File: config.mk
export PLATFORM = ihp-sg13g2
export DESIGN_NAME = dpram_bist
export DESIGN_NICKNAME = d
export VERILOG_FILES = /design/src/rtl/dpram_bist_pkg.sv /design/src/rtl/dpram_bist_rd_pipe.sv /design/src/rtl/dpram_bist.sv
export SDC_FILE = /design/constraint.sdc
export NUM_CORES = 1
export LEC_CHECK = 0
export CORE_MARGIN = 20
export CORE_UTILIZATION = 50
export CTS_CLUSTER_DIAMETER = 150
export DETAILED_ROUTE_END_ITERATION = 10
export DONT_BUFFER_PORTS = 1
export HOLD_SLACK_MARGIN = 0.05
export PLACE_DENSITY = 0.68
export RECOVER_POWER = 25
export SLEW_MARGIN = 10
export SYNTH_ARGS = -nofsm -noshare
export SYNTH_HDL_FRONTEND = slang
export SYNTH_HIERARCHICAL = 1
export SYNTH_SLANG_ARGS = --single-unit
export TNS_END_PERCENT = 5
File: constraint.sdc
create_clock -name clk -period 2.93 [get_ports clk]
set_input_delay 0.293 -clock clk [delete_from_list [all_inputs] [get_ports clk]]
set_output_delay 0.293 -clock clk [all_outputs]
set_load 0.05 [all_outputs]
File: src/rtl/dpram_bist_pkg.sv
// Shared types and default constants for the dual-port RAM BIST controller.
package dpram_bist_pkg;

  typedef enum logic [2:0] {
    ST_IDLE  = 3'd0,
    ST_WRITE = 3'd1,
    ST_READ  = 3'd2,
    ST_DRAIN = 3'd3,
    ST_DONE  = 3'd4
  } state_t;

  localparam int unsigned DEF_DATA_W = 8;
  localparam int unsigned DEF_ADDR_W = 6;
  localparam int unsigned DEF_RD_LAT = 2;
  localparam int unsigned DEF_SEED_A = 5;
  localparam int unsigned DEF_SEED_B = 10;

  localparam int unsigned FAIL_W   = 8;
  localparam int unsigned FAIL_MAX = 255;

  // Saturating add of 0..2 mismatches onto the failure counter.
  function automatic logic [FAIL_W-1:0] fail_add(input logic [FAIL_W-1:0] cnt,
                                                  input logic [1:0]        inc);
    logic [FAIL_W:0] sum;
    sum = (FAIL_W+1)'(cnt) + (FAIL_W+1)'(inc);
    return (sum > (FAIL_W+1)'(FAIL_MAX)) ? FAIL_W'(FAIL_MAX) : sum[FAIL_W-1:0];
  endfunction

endpackage

File: src/rtl/dpram_bist_rd_pipe.sv
// Delay line carrying read-valid, expected data and port-A address from issue
// to the cycle the RAM returns data.
module dpram_bist_rd_pipe
  import dpram_bist_pkg::*;
#(
  parameter int unsigned DATA_W = DEF_DATA_W,
  parameter int unsigned ADDR_W = DEF_ADDR_W,
  parameter int unsigned DEPTH  = DEF_RD_LAT
) (
  input  logic              clk,
  input  logic              rst_n,
  input  logic              in_valid,
  input  logic [DATA_W-1:0] in_exp_a,
  input  logic [DATA_W-1:0] in_exp_b,
  input  logic [ADDR_W-1:0] in_addr,
  output logic              out_valid,
  output logic [DATA_W-1:0] out_exp_a,
  output logic [DATA_W-1:0] out_exp_b,
  output logic [ADDR_W-1:0] out_addr
);

  logic [DEPTH-1:0]  vld;
  logic [DATA_W-1:0] exp_a [DEPTH];
  logic [DATA_W-1:0] exp_b [DEPTH];
  logic [ADDR_W-1:0] addr  [DEPTH];

  // Reset empties the line so in-flight compares are dropped.
  always_ff @(posedge clk) begin
    if (!rst_n) begin
      vld <= '0;
      for (int k = 0; k < DEPTH; k++) begin
        exp_a[k] <= '0;
        exp_b[k] <= '0;
        addr[k]  <= '0;
      end
    end else begin
      vld[0]   <= in_valid;
      exp_a[0] <= in_exp_a;
      exp_b[0] <= in_exp_b;
      addr[0]  <= in_addr;
      for (int k = 1; k < DEPTH; k++) begin
        vld[k]   <= vld[k-1];
        exp_a[k] <= exp_a[k-1];
        exp_b[k] <= exp_b[k-1];
        addr[k]  <= addr[k-1];
      end
    end
  end

  assign out_valid = vld[DEPTH-1];
  assign out_exp_a = exp_a[DEPTH-1];
  assign out_exp_b = exp_b[DEPTH-1];
  assign out_addr  = addr[DEPTH-1];

endmodule

File: src/rtl/dpram_bist.sv
// March-style BIST for a dual-port RAM: write a seeded pattern over both ports,
// read it back pipelined and count mismatches. Define DPRAM_BIST_INV_PASS_EN to
// add a second pass with bitwise-inverted data.
module dpram_bist
  import dpram_bist_pkg::*;
#(
  parameter int unsigned DATA_W = DEF_DATA_W,
  parameter int unsigned ADDR_W = DEF_ADDR_W,
  parameter int unsigned RD_LAT = DEF_RD_LAT,
  parameter int unsigned SEED_A = DEF_SEED_A,
  parameter int unsigned SEED_B = DEF_SEED_B
) (
  input  logic              clk,
  input  logic              rst_n,
  input  logic              start,
  output logic              busy,
  output logic              done,
  output logic              pass,
  output logic [FAIL_W-1:0] fail_count,
  output logic [ADDR_W-1:0] first_fail_addr,
  output logic [ADDR_W-1:0] addr_A,
  output logic [ADDR_W-1:0] addr_B,
  output logic [DATA_W-1:0] data_in_A,
  output logic [DATA_W-1:0] data_in_B,
  output logic              mode_A,
  output logic              mode_B,
  input  logic [DATA_W-1:0] data_out_A,
  input  logic [DATA_W-1:0] data_out_B
);

  localparam int unsigned IDX_W      = ADDR_W - 1;
  localparam int unsigned IDX_LAST   = (1 << IDX_W) - 1;
  localparam int unsigned DRAIN_W    = (RD_LAT > 1) ? $clog2(RD_LAT) : 1;
  localparam int unsigned DRAIN_LAST = RD_LAT - 1;

  state_t             state, state_nxt;
  logic [IDX_W-1:0]   idx, idx_nxt;
  logic [DRAIN_W-1:0] drain_cnt, drain_nxt;
  logic               inv, inv_nxt;
  logic               start_ok;

  logic               wr_nxt, rd_nxt;
  logic [DATA_W-1:0]  pat_a, pat_b;

  logic               iss_valid;
  logic [DATA_W-1:0]  iss_exp_a, iss_exp_b;
  logic [ADDR_W-1:0]  iss_addr;

  logic               chk_valid;
  logic [DATA_W-1:0]  chk_exp_a, chk_exp_b;
  logic [ADDR_W-1:0]  chk_addr;
  logic               mis_a, mis_b;
  logic [FAIL_W-1:0]  fail_nxt;

  // State register.
  always_ff @(posedge clk) begin
    if (!rst_n) begin
      state     <= ST_IDLE;
      idx       <= '0;
      drain_cnt <= '0;
      inv       <= 1'b0;
    end else begin
      state     <= state_nxt;
      idx       <= idx_nxt;
      drain_cnt <= drain_nxt;
      inv       <= inv_nxt;
    end
  end

  // Next state: one address pair per cycle, drain retires reads still in flight.
  always_comb begin
    state_nxt = state;
    idx_nxt   = idx;
    drain_nxt = drain_cnt;
    inv_nxt   = inv;
    start_ok  = 1'b0;
    unique case (state)
      ST_IDLE, ST_DONE: begin
        if (start) begin
          start_ok  = 1'b1;
          state_nxt = ST_WRITE;
          idx_nxt   = '0;
          inv_nxt   = 1'b0;
        end
      end
      ST_WRITE: begin
        if (idx == IDX_W'(IDX_LAST)) begin
          state_nxt = ST_READ;
          idx_nxt   = '0;
        end else begin
          idx_nxt = idx + IDX_W'(1);
        end
      end
      ST_READ: begin
        if (idx == IDX_W'(IDX_LAST)) begin
          state_nxt = ST_DRAIN;
          idx_nxt   = '0;
          drain_nxt = '0;
        end else begin
          idx_nxt = idx + IDX_W'(1);
        end
      end
      ST_DRAIN: begin
        if (drain_cnt == DRAIN_W'(DRAIN_LAST)) begin
`ifdef DPRAM_BIST_INV_PASS_EN
          if (!inv) begin
            state_nxt = ST_WRITE;
            inv_nxt   = 1'b1;
          end else begin
            state_nxt = ST_DONE;
          end
`else
          state_nxt = ST_DONE;
`endif
        end else begin
          drain_nxt = drain_cnt + DRAIN_W'(1);
        end
      end
      default: state_nxt = ST_IDLE;
    endcase
  end

  // Pattern for the pair that will be on the bus next cycle.
  always_comb begin
    wr_nxt = (state_nxt == ST_WRITE);
    rd_nxt = (state_nxt == ST_READ);
    pat_a  = DATA_W'(SEED_A + 32'(idx_nxt));
    pat_b  = DATA_W'(SEED_B + 32'(idx_nxt));
    if (inv_nxt) begin
      pat_a = ~pat_a;
      pat_b = ~pat_b;
    end
  end

  // RAM-side outputs and read-issue record, registered from next-state values.
  always_ff @(posedge clk) begin
    if (!rst_n) begin
      busy      <= 1'b0;
      mode_A    <= 1'b0;
      mode_B    <= 1'b0;
      addr_A    <= '0;
      addr_B    <= '0;
      data_in_A <= '0;
      data_in_B <= '0;
      iss_valid <= 1'b0;
      iss_exp_a <= '0;
      iss_exp_b <= '0;
      iss_addr  <= '0;
    end else begin
      busy      <= wr_nxt || rd_nxt || (state_nxt == ST_DRAIN);
      mode_A    <= wr_nxt;
      mode_B    <= wr_nxt;
      addr_A    <= (wr_nxt || rd_nxt) ? {idx_nxt, 1'b0} : '0;
      addr_B    <= (wr_nxt || rd_nxt) ? {idx_nxt, 1'b1} : '0;
      data_in_A <= wr_nxt ? pat_a : '0;
      data_in_B <= wr_nxt ? pat_b : '0;
      iss_valid <= rd_nxt;
      iss_exp_a <= rd_nxt ? pat_a : '0;
      iss_exp_b <= rd_nxt ? pat_b : '0;
      iss_addr  <= rd_nxt ? {idx_nxt, 1'b0} : '0;
    end
  end

  dpram_bist_rd_pipe #(
    .DATA_W (DATA_W),
    .ADDR_W (ADDR_W),
    .DEPTH  (RD_LAT)
  ) u_rd_pipe (
    .clk       (clk),
    .rst_n     (rst_n),
    .in_valid  (iss_valid),
    .in_exp_a  (iss_exp_a),
    .in_exp_b  (iss_exp_b),
    .in_addr   (iss_addr),
    .out_valid (chk_valid),
    .out_exp_a (chk_exp_a),
    .out_exp_b (chk_exp_b),
    .out_addr  (chk_addr)
  );

  always_comb begin
    mis_a    = chk_valid && (data_out_A != chk_exp_a);
    mis_b    = chk_valid && (data_out_B != chk_exp_b);
    fail_nxt = fail_add(fail_count, 2'(mis_a) + 2'(mis_b));
  end

  // Result registers; a zero count doubles as the "no failure seen yet" flag.
  always_ff @(posedge clk) begin
    if (!rst_n) begin
      fail_count      <= '0;
      first_fail_addr <= '0;
      done            <= 1'b0;
      pass            <= 1'b0;
    end else if (start_ok) begin
      fail_count      <= '0;
      first_fail_addr <= '0;
      done            <= 1'b0;
      pass            <= 1'b0;
    end else begin
      fail_count <= fail_nxt;
      if ((mis_a || mis_b) && (fail_count == '0))
        first_fail_addr <= mis_a ? chk_addr : (chk_addr | ADDR_W'(1));
      if ((state == ST_DRAIN) && (state_nxt == ST_DONE)) begin
        done <= 1'b1;
        pass <= (fail_nxt == '0);
      end
    end
  end

endmodule

Yosys cells after proc, flatten, opt, wreduce, memory -nomap -nowiden
Memories as Yosys holds them, arrays and structs flattened.
Index checks and enable logic that the tools add are counted.
Widths: inputs -> output; s select.
{"block": "word_totals", "out_inout_bits": 47, "word_cells": 98, "regBits": 76, "mem_count": 3, "ram_bits": 44}
{"name": "u_rd_pipe.exp_a", "words": 2, "word_bits": 8, "rd": 2, "rd_clocked_by_memory_dff": 0, "write_ports": 2, "line": "dpram_bist_rd_pipe.sv:23", "rtl": "logic [DATA_W-1:0] exp_a [DEPTH];"}
{"name": "u_rd_pipe.exp_b", "words": 2, "word_bits": 8, "rd": 2, "rd_clocked_by_memory_dff": 0, "write_ports": 2, "line": "dpram_bist_rd_pipe.sv:24", "rtl": "logic [DATA_W-1:0] exp_b [DEPTH];"}
{"name": "u_rd_pipe.addr", "words": 2, "word_bits": 6, "rd": 2, "rd_clocked_by_memory_dff": 0, "write_ports": 2, "line": "dpram_bist_rd_pipe.sv:25", "rtl": "logic [ADDR_W-1:0] addr [DEPTH];"}
{"block": "classes", "mux": 28, "addsub": 6, "order_cmp": 1, "reduce_logical": 18, "bitwise_logic": 9, "n_eq_ne": 12}
{"operator": "$mux 8", "count": 7}
{"operator": "$logic_not 8->1", "count": 2}
{"operator": "$ne 8x8->1", "count": 2}
{"operator": "$not 6->8", "count": 2}
{"operator": "$eq 3x2->1 const B", "count": 4}
{"operator": "$mux 3", "count": 4}
{"operator": "$mux 6", "count": 2}
{"operator": "$pmux 3 s4", "count": 1}
{"operator": "$mux 1", "count": 10}
{"operator": "$mux 5", "count": 2}
{"operator": "$pmux 5 s2", "count": 1}
{"operator": "$add 8x2->9", "count": 1}
{"operator": "$gt 9x8->1 const B", "count": 1}
{"operator": "$reduce_and 2->1", "count": 4}
{"operator": "$add 3x5->6 const A", "count": 1}
{"operator": "$add 4x5->6 const A", "count": 1}
{"operator": "$eq 3x1->1 const B", "count": 2}
{"operator": "$eq 3x3->1 const B", "count": 2}
{"operator": "$or 1x1->1", "count": 6}
{"operator": "$reduce_or 2->1", "count": 3}
{"operator": "$add 5x1->5 const B", "count": 1}
{"operator": "$eq 5x5->1 const B", "count": 1}
{"operator": "$logic_and 1x1->1", "count": 4}
{"operator": "$logic_not 3->1", "count": 1}
{"operator": "other kinds (7)", "count": 9}

Logic depth before layout (Yosys ltp)
Gate-level depths: netlist (run 1).
{"block": "logic_depth", "ltp_word": 7, "mapped_depth": 10}

By module
Netlist (run 1), hierarchy kept.
{"mod": "dpram_bist", "seq_area_each_um2": 3233.3, "cells_per_inst": 326, "instances": 1, "area_each_um2": 5717.1}
{"mod": "dpram_bist_rd_pipe", "seq_area_each_um2": 2253.5, "cells_per_inst": 120, "instances": 1, "area_each_um2": 3064.5}

Worst setup path before layout (run 1)
Ideal clock, no wire load.
{"block": "synth_path", "path_type": "input port to flip-flop", "start": "input port data_out_B[2]", "end": "register first_fail_addr[2]", "arrival_ps": 1265, "slack_ps": 1539, "required_ps": 2804, "stages": 8, "path_cell_list": "xor2_1 > nor4_1 > nand2_1 > or2_1 > nor2b_1 > buf_1 > nand2b_1 > a21oi_1"}
{"block": "synth_via", "elab_chain_cells": 4}
{"item": "start, declared", "line": "dpram_bist.sv:28", "rtl": "input logic [DATA_W-1:0] data_out_B"}
{"item": "$ne 8x8->1", "line": "dpram_bist.sv:183", "rtl": "mis_b = chk_valid && (data_out_B != chk_exp_b);"}
{"item": "$logic_and 1x1->1", "line": "dpram_bist.sv:183"}
{"item": "$logic_or 1x1->1", "line": "dpram_bist.sv:201", "rtl": "if ((mis_a || mis_b) && (fail_count == '0))"}
{"item": "$logic_and 1x1->1", "line": "dpram_bist.sv:201"}
{"item": "end signal, assigned", "line": "dpram_bist.sv:202", "rtl": "first_fail_addr <= mis_a ? chk_addr : (chk_addr | ADDR_W'(1));"}
{"item": "end, declared", "line": "dpram_bist.sv:20", "rtl": "output logic [ADDR_W-1:0] first_fail_addr,"}
No other way between the ends.
A chain may end at the register's enable or synchronous reset.

Final worst setup path (run 1)
{"block": "layout_path", "start": "register state[1]", "end": "register data_in_A[1]"}
{"block": "layout_via", "elab_chain_cells": 6, "word_cells_on_any_way": 19}
{"item": "start, declared", "line": "dpram_bist.sv:36", "rtl": "state_t state, state_nxt;"}
{"item": "start signal, assigned", "line": "dpram_bist.sv:63", "rtl": "state <= state_nxt;"}
{"item": "$eq 3x3->1, or another cell as far along", "line": "dpram_bist.sv:77", "rtl": "unique case (state)"}
{"item": "$reduce_or 2->1, on equally long branches"}
{"item": "$pmux 5 s2", "line": "dpram_bist.sv:77"}
{"item": "$add 3x5->6", "line": "dpram_bist.sv:127", "rtl": "pat_a = DATA_W'(SEED_A + 32'(idx_nxt));"}
{"item": "$not 6->8", "line": "dpram_bist.sv:130", "rtl": "pat_a = ~pat_a;"}
{"item": "$mux 8", "line": "dpram_bist.sv:129", "rtl": "if (inv_nxt) begin"}
{"item": "end signal, assigned", "line": "dpram_bist.sv:155", "rtl": "data_in_A <= wr_nxt ? pat_a : '0;"}
{"item": "end, declared", "line": "dpram_bist.sv:23", "rtl": "output logic [DATA_W-1:0] data_in_A,"}
Parallel ways exist; a longest one is shown, timed or not.

==> results of run 1 <==
-- final timing paths --
check               startpoint                    end  slack [ns]  cells past startpoint
setup reg to reg      state[1]           data_in_A[1]        1.15                      9
hold reg to reg   iss_exp_b[0]  u_rd_pipe/exp_b[0][0]        0.26                      1
setup / recovery      state[1]           data_in_A[1]        1.15                      9
hold / removal           rst_n               state[0]        0.05                      2
-- cells in the final DEF (no fill, tap or decap), types with 4 or more instances in the layout --
cell type | netlist | layout
a21oi_1 | 24 | 24
a221oi_1 | 4 | 4
and2_1 | 61 | 61
buf_1 | 39 | 9
buf_8 | 2 | 16
dfrbpq_1 | 112 | 112
inv_1 | 16 | 16
nand2_1 | 23 | 23
nand2b_1 | 13 | 13
nand3_1 | 10 | 10
nor2_1 | 48 | 48
nor2b_1 | 5 | 5
nor3_1 | 10 | 10
nor4_1 | 5 | 5
o21ai_1 | 8 | 8
tiehi | 2 | 112
xnor2_1 | 12 | 12
xor2_1 | 22 | 22
-- through the flow --
step	worst slack [ns]	cells	util (%)
6_report	1.146	536	55.91
5_1_grt	0.9504	536	55.91
4_1_cts	1.142	536	55.91
3_5_place_dp	1.145	518	53.51
3_3_place_gp	1.243	518	53.51
2_1_floorplan	1.539	557	-
-- flip-flops by register name (all words and copies together), names as in the netlist, 6 cells and up --
signal and cells:
u_rd_pipe/exp_a 16, fail_count 8, data_in_A 7, data_in_B 6, iss_exp_a 7, iss_exp_b 6, u_rd_pipe/addr 12, u_rd_pipe/exp_b 16
addr_B 6, first_fail_addr 6
-- logic make-up after synthesis --
logic type	count (synthesis)	synth area share (%)
xor+xnor	34	5.620
flops	112	62.48
mux	5	1.095
simple gates	186	18.22
other cells	3	0.2479
buf+inv	64	7.541
compound gates	42	4.792
-- report_power, final --
part / total [mW] / switching (mW) / internal [mW]
logic: 0.0712 / 0.0489 / 0.0222
clock network: 0.738 / 0.326 / 0.412
registers: 2.11 / 0.0304 / 2.08
-- cells in the mapped netlist, types with 8 or more instances --
cell type	n	area [um2]
a21oi_1	24	217.7
xor2_1	22	319.3
buf_1	39	283.0
dfrbpq_1	112	5487
inv_1	16	87.09
nor3_1	10	90.72
nand2_1	23	166.9
nor2_1	48	348.4
xnor2_1	12	174.2
nand2b_1	13	117.9
o21ai_1	8	72.58
and2_1	61	553.4
nand3_1	10	90.72
-- layer usage --
layer | track usage (%) | part of all wire (%) | up-vias
Metal3 | 7.974 | 41 | 23
Metal2 | 13.86 | 58 | 1137
Metal5 | 0 | 0 | -
Metal4 | 0 | 0.77 | 0
Metal1 | - | - | 1560
-- layout make-up --
type / instances / area [um2] / area share [%]
flip-flops and latches: 112 / 5487 / 57.84
clock buffers: 17 / 391.9 / 4.132
multi-input cells: 267 / 2611 / 27.52
inverters: 16 / 87.09 / 0.9181
repair buffers: 10 / 81.65 / 0.8608
tie cells: 114 / 827.4 / 8.722
==> impl_results.md, run 1 <==
- Final setup fails: 0
- Routed wl Metal4: 85 um
- Routability congestion estimate: 0.4851
- Clk_skew: 0.006119 ns
- # IOs: 66
- CTS H-Tree Depth: 4
- Crit-path cells: buf_1 -> xnor2_1 -> nor2_2 -> buf_1 -> mux2_1 -> a21oi_2 -> xor2_1 -> xnor2_1 -> nor2_1
- Worst-margin pin slew: 0.8269 ns
- Setup CP Type: reg2reg
- Yosys warning count: 4
- Drt first-iter violations: 146
- Hold_buf cts: 1
- Critical Path RT: 3.13 ns
- Row cnt: 34
- Full die area: 29760 um2
- Avg Cell Area, Syn: 19.69 um2
- Post-synthesis sequential area ratio: 62.48%
- Post-CTS Setup Bufs: 0
- Die width: 172.5 um
- Highest net fanout along the worst path: 8
- Critical Path Slowest Stage Cell: xor2_1
- Worst Path Arrival: 1.99 ns
- Drt via density: 5.075
- Pins over their fanout limit: 1
- Rel. slew slack: 67.02%
- Setup_tns: 0 ns
- VDD IR max: 3528 uV
- Max incr delay on CP: 0.28 ns
- Critical path endpoint category: flop
- Critical path buffers and inverters: 2
- Lkg Pwr: 506.0 nW
- CTS root buf: buf_4
- Critical Path Start Type: flop
- RSZ-0062 raised after global routing: no
- Global Route Usage Sum: 5.291%
- # port buffers: 0
- Pin count of the biggest net entering global routing: 53
- Pwr Total: 2.924 mW
- Remaining antenna violation count: 0
- TritonCTS clock tree: done
- Area added between synthesis and finish: 8.016%
- Synthesized instance count: 446
- Fmax: 560.6 MHz
- Core Area: 16960 um2
- Starting Density: 51.76%
- Final Max Slew Viols: 0
- Final worst-path cycle share: 60.88%
- Ant diodes: 0
- Drt pass-1 iters: 4
- Later-pin clock latency in the skew report: 0.34 ns
- Vias in the first global route: 2748
- Die Y: 172.5 um
- Synth unique cells: 34
- Cell Pwr Density: 308.3 nW/um2
- Tap cell count: 0
- Clock Sink Count: 112
- Max Cap Viol: 0
- Clk buf depth: 2
- Hold_ws: 0.05278 ns
- Post-CTS resize count: 0
- Clock buffer count from CTS: 17
- Final hold vios: 0
- Status: finished with violations
- Final WL: 11.06 mm
- Routed vias: 2720
- GRT overflow: 0
- Hold WC Path Type: in2reg
- Post-Syn Area: 8782 um2
- Filler cells: 899
- Residual DRC: 0
- WL Metal2: 6.436 mm
- Failing checks: fanout limit
- Initial antenna violation count: 0
- Primary FF master, synth: dfrbpq_1
- Metal3 WL: 4.542 mm
- Placed Area: 9077 um2
- Final nets: 557
- Global-route wire length before repair: 17.52 mm
- Final critical-path required period: 1.784 ns
- Finished Cell Area: 9486 um2
- Share of cells above drive strength 1: 4.291%
- CP delay by family, top: XOR/XNOR gates
- #FFs+latches synth: 112
- DR WL/cell: 20.64 um
- Clock-pin slew on the worst setup and hold paths: 0.04 ns
- Detailed placement HPWL: 8.381 mm
Power figures use the tool's default switching activity.
==> run 2, diff against run 1 <==
==> constraint.sdc (replaced) <==
create_clock -name clk -period 1.7 [get_ports clk]
set_input_delay 0.17 -clock clk [delete_from_list [all_inputs] [get_ports clk]]
set_output_delay 0.17 -clock clk [all_outputs]
set_load 0.05 [all_outputs]
==> run 2 against run 1 <==
  * The run still ends with fanout limit unresolved
  * Critical path depth fell by 2
  * Final cell count is 7.3% higher
  * Setup slack lost 1.1 ns
  * Combinational power grew 97%
  * Clock skew down 0.0025 ns
  * Hold slack improved by 0.024 ns
==> impl_results.md, run 2 (same netlist as run 1, synthesis figures left out) <==
- Status: finished with violations (unchanged)
- Failing checks: fanout limit (unchanged)
- Regs by FF count: u_rd_pipe/exp_a (16), u_rd_pipe/exp_b (16), u_rd_pipe/addr (12) (unchanged)
- Detailed placement HPWL: 8.731 mm (was 8.381 mm)
- Later-pin clock latency in the skew report: 0.34 ns (about the same)
- Max incr delay on CP: 0.36 ns (was 0.28 ns)
- Full die area: 29760 um2 (unchanged)
- Final Max Slew Viols: 0 (unchanged)
- Core Area: 16960 um2 (unchanged)
- Initial antenna violation count: 0 (unchanged)
- Busiest layer in global routing: Metal2 (unchanged)
- Hold WC Path Type: in2reg (unchanged)
- Net Switching: 0.7179 mW (was 0.4054 mW)
- VDD IR max: 6371 uV (was 3528 uV)
- Pwr Total: 5.070 mW (was 2.924 mW)
- Most frequent cells in the layout: dfrbpq_1, tiehi, and2_1 (unchanged)
- Clk_skew: 0.003583 ns (was 0.006119 ns)
- Clock share of power: 25.4% (was 25.2%)
- Int Pwr: 4.352 mW (was 2.518 mW)
- Final hold vios: 0 (unchanged)
- Crit-path cells: xnor2_1 -> nor2_2 -> mux2_1 -> a21oi_2 -> buf_1 -> and2_1 -> dlygate4sd3_1 (was buf_1 -> xnor2_1 -> nor2_2 -> buf_1 -> mux2_1 -> a21oi_2 -> xor2_1 -> xnor2_1 -> nor2_1)
- Die width: 172.5 um (unchanged)
- Clock buffer count from CTS: 17 (unchanged)
- TritonCTS clock tree: done (unchanged)
- Worst reg2reg startpoint: state[0] (was state[1])
- Tap cell count: 0 (unchanged)
- Highest net fanout along the worst path: 8 (unchanged)
- Max Cap Viol: 0 (unchanged)
- Clk buf depth: 2 (unchanged)
- FF-to-FF End: idx[1] (was data_in_A[1])
- Ant diodes: 0 (unchanged)
- DR WL/cell: 20.59 um (was 20.64 um)
- Clock-pin slew on the worst setup and hold paths: 0.04 ns (about the same)
- Sw frac: 14.16% (was 13.86%)
- Pins over their fanout limit: 1 (unchanged)
- Cell Pwr Density: 510.8 nW/um2 (was 308.3 nW/um2)
- GRT overflow: 0 (unchanged)
- Die Y: 172.5 um (unchanged)
- Worst Setup EP: idx[1] (was data_in_A[1])
- CTS H-Tree Depth: 4 (unchanged)
- Routed vias: 2923 (was 2720)
- Global Route Usage Sum: 5.583% (was 5.291%)
- Vias in the first global route: 2935 (was 2748)
- Area added between synthesis and finish: 13.04% (was 8.016%)
- Metal4 usage: 0% (unchanged)
- CTS root buf: buf_4 (unchanged)
- Hold_ws: 0.07703 ns (was 0.05278 ns)
- Sequential power share: 71.9% (was 72.3%)
- GR Util Metal3: 8.595% (was 7.974%)
- Pin count of the biggest net entering global routing: 35 (was 53)
- Worst-margin pin slew: 0.4342 ns (was 0.8269 ns)
- Post-CTS resize count: 0 (unchanged)
- Critical Path Start: state[0] (was state[1])
- Residual DRC: 0 (unchanged)
- Setup CP Type: reg2reg (unchanged)
- Global-route wire length before repair: 18.30 mm (was 17.52 mm)
- Starting Density: 51.76% (unchanged)
- Lkg Pwr: 482.7 nW (was 506.0 nW)
- Final WL: 11.84 mm (was 11.06 mm)
- Critical path endpoint category: flop (unchanged)
- RSZ-0062 raised after global routing: no (unchanged)
- # port buffers: 0 (unchanged)
- Critical Path RT: 1.92 ns (was 3.13 ns)
- Worst Path Arrival: 1.82 ns (was 1.99 ns)
- R2R cell count: 7 (was 9)
- Critical Path Start Type: flop (unchanged)
- Drt first-iter violations: 108 (was 146)
- Routing usage on Metal2: 14.39% (was 13.86%)
- Final critical-path required period: 1.604 ns (was 1.784 ns)
- # IOs: 66 (unchanged)
- Final nets: 596 (was 557)
- Routability congestion estimate: 0.4822 (was 0.4851)
- Clock Sink Count: 112 (unchanged)
- Final setup fails: 0 (unchanged)
- Reg2reg setup slack: 0.1 ns (was 1.15 ns)
- Final worst-path cycle share: 94.36% (was 60.88%)
- Drt pass-1 iters: 4 (unchanged)
- Critical Path Slowest Stage Cell: dlygate4sd3_1 (was xor2_1)
- Remaining antenna violation count: 0 (unchanged)
- Combinational share of power: 2.8% (was 2.4%)
- Setup_tns: 0 ns (unchanged)
- Row cnt: 34 (unchanged)
- Drt via density: 5.083 (was 5.075)
- Share of cells above drive strength 1: 4.348% (was 4.291%)
- Fmax: 623.4 MHz (was 560.6 MHz)
- Rel. slew slack: 82.68% (was 67.02%)
- Filler cells: 886 (was 899)
run 2: worst min path at each step:
stage	start	endpoint	slack [ns]	cells past startpoint
floorplan	iss_valid	u_rd_pipe/vld[0]	0.24	1
global placement	iss_valid	u_rd_pipe/vld[0]	0.25	1
detailed placement	iss_valid	u_rd_pipe/vld[0]	0.25	1
CTS	rst_n	first_fail_addr[4]	0.07	2
global route	rst_n	addr_B[5]	0.09	3
finish	rst_n	first_fail_addr[4]	0.08	2
run 2: worst max-delay path, delay by kind of cell (launching register included):
family / cells / cell delay, ns
flops: 1 / 0.27
simple gates: 2 / 0.26
compound gates: 1 / 0.08
mux: 1 / 0.20
buf+inv: 2 / 0.52
xor+xnor: 1 / 0.17
run 2: cell type report:
| type | count | area (um2) | area share [%] |
|---|---|---|---|
| inverter | 16 | 87.09 | 0.8774 |
| timing repair buffer | 49 | 522.5 | 5.264 |
| tie | 114 | 827.4 | 8.335 |
| sequential | 112 | 5487 | 55.27 |
| clock buffer | 17 | 391.9 | 3.948 |
| multi-input combinational | 267 | 2611 | 26.30 |
run 2: stage by stage:
step | cell area (um2) | cells | setup WS [ns] | util, %
floorplan | 9587 | 557 | 0.3165 | -
global placement | 9183 | 532 | 0.1732 | 54.13
detailed placement | 9183 | 532 | 0.1462 | 54.13
CTS | 9869 | 567 | 0.008659 | 58.17
global route | 9927 | 575 | 0.02592 | 58.51
finish | 9927 | 575 | 0.09593 | 58.51
run 2: routing by layer:
layer   wire (um)  vias up
Metal2       6625     1248
Metal3       4984       38
Metal4        230        0
Metal5          0        -
Metal1          -     1637
run 2: timing repair:
item,4_1_cts,5_1_grt
hold buffers,18,0
endpoints found under the setup margin,0,4
hold endpoints to repair,53,0
setup buffers,0,3
run 2: power groups by stage:
stage / combinational [mW] / clock (mW) / sequential, mW
after CTS: 0.135 / 1.34 / 3.64
after detailed placement: 0.119 / 0 / 3.69
final: 0.140 / 1.29 / 3.64
after global routing: 0.160 / 1.41 / 3.64
after global placement: 0.117 / 0 / 3.69
after floorplan: 0.143 / 0 / 3.67
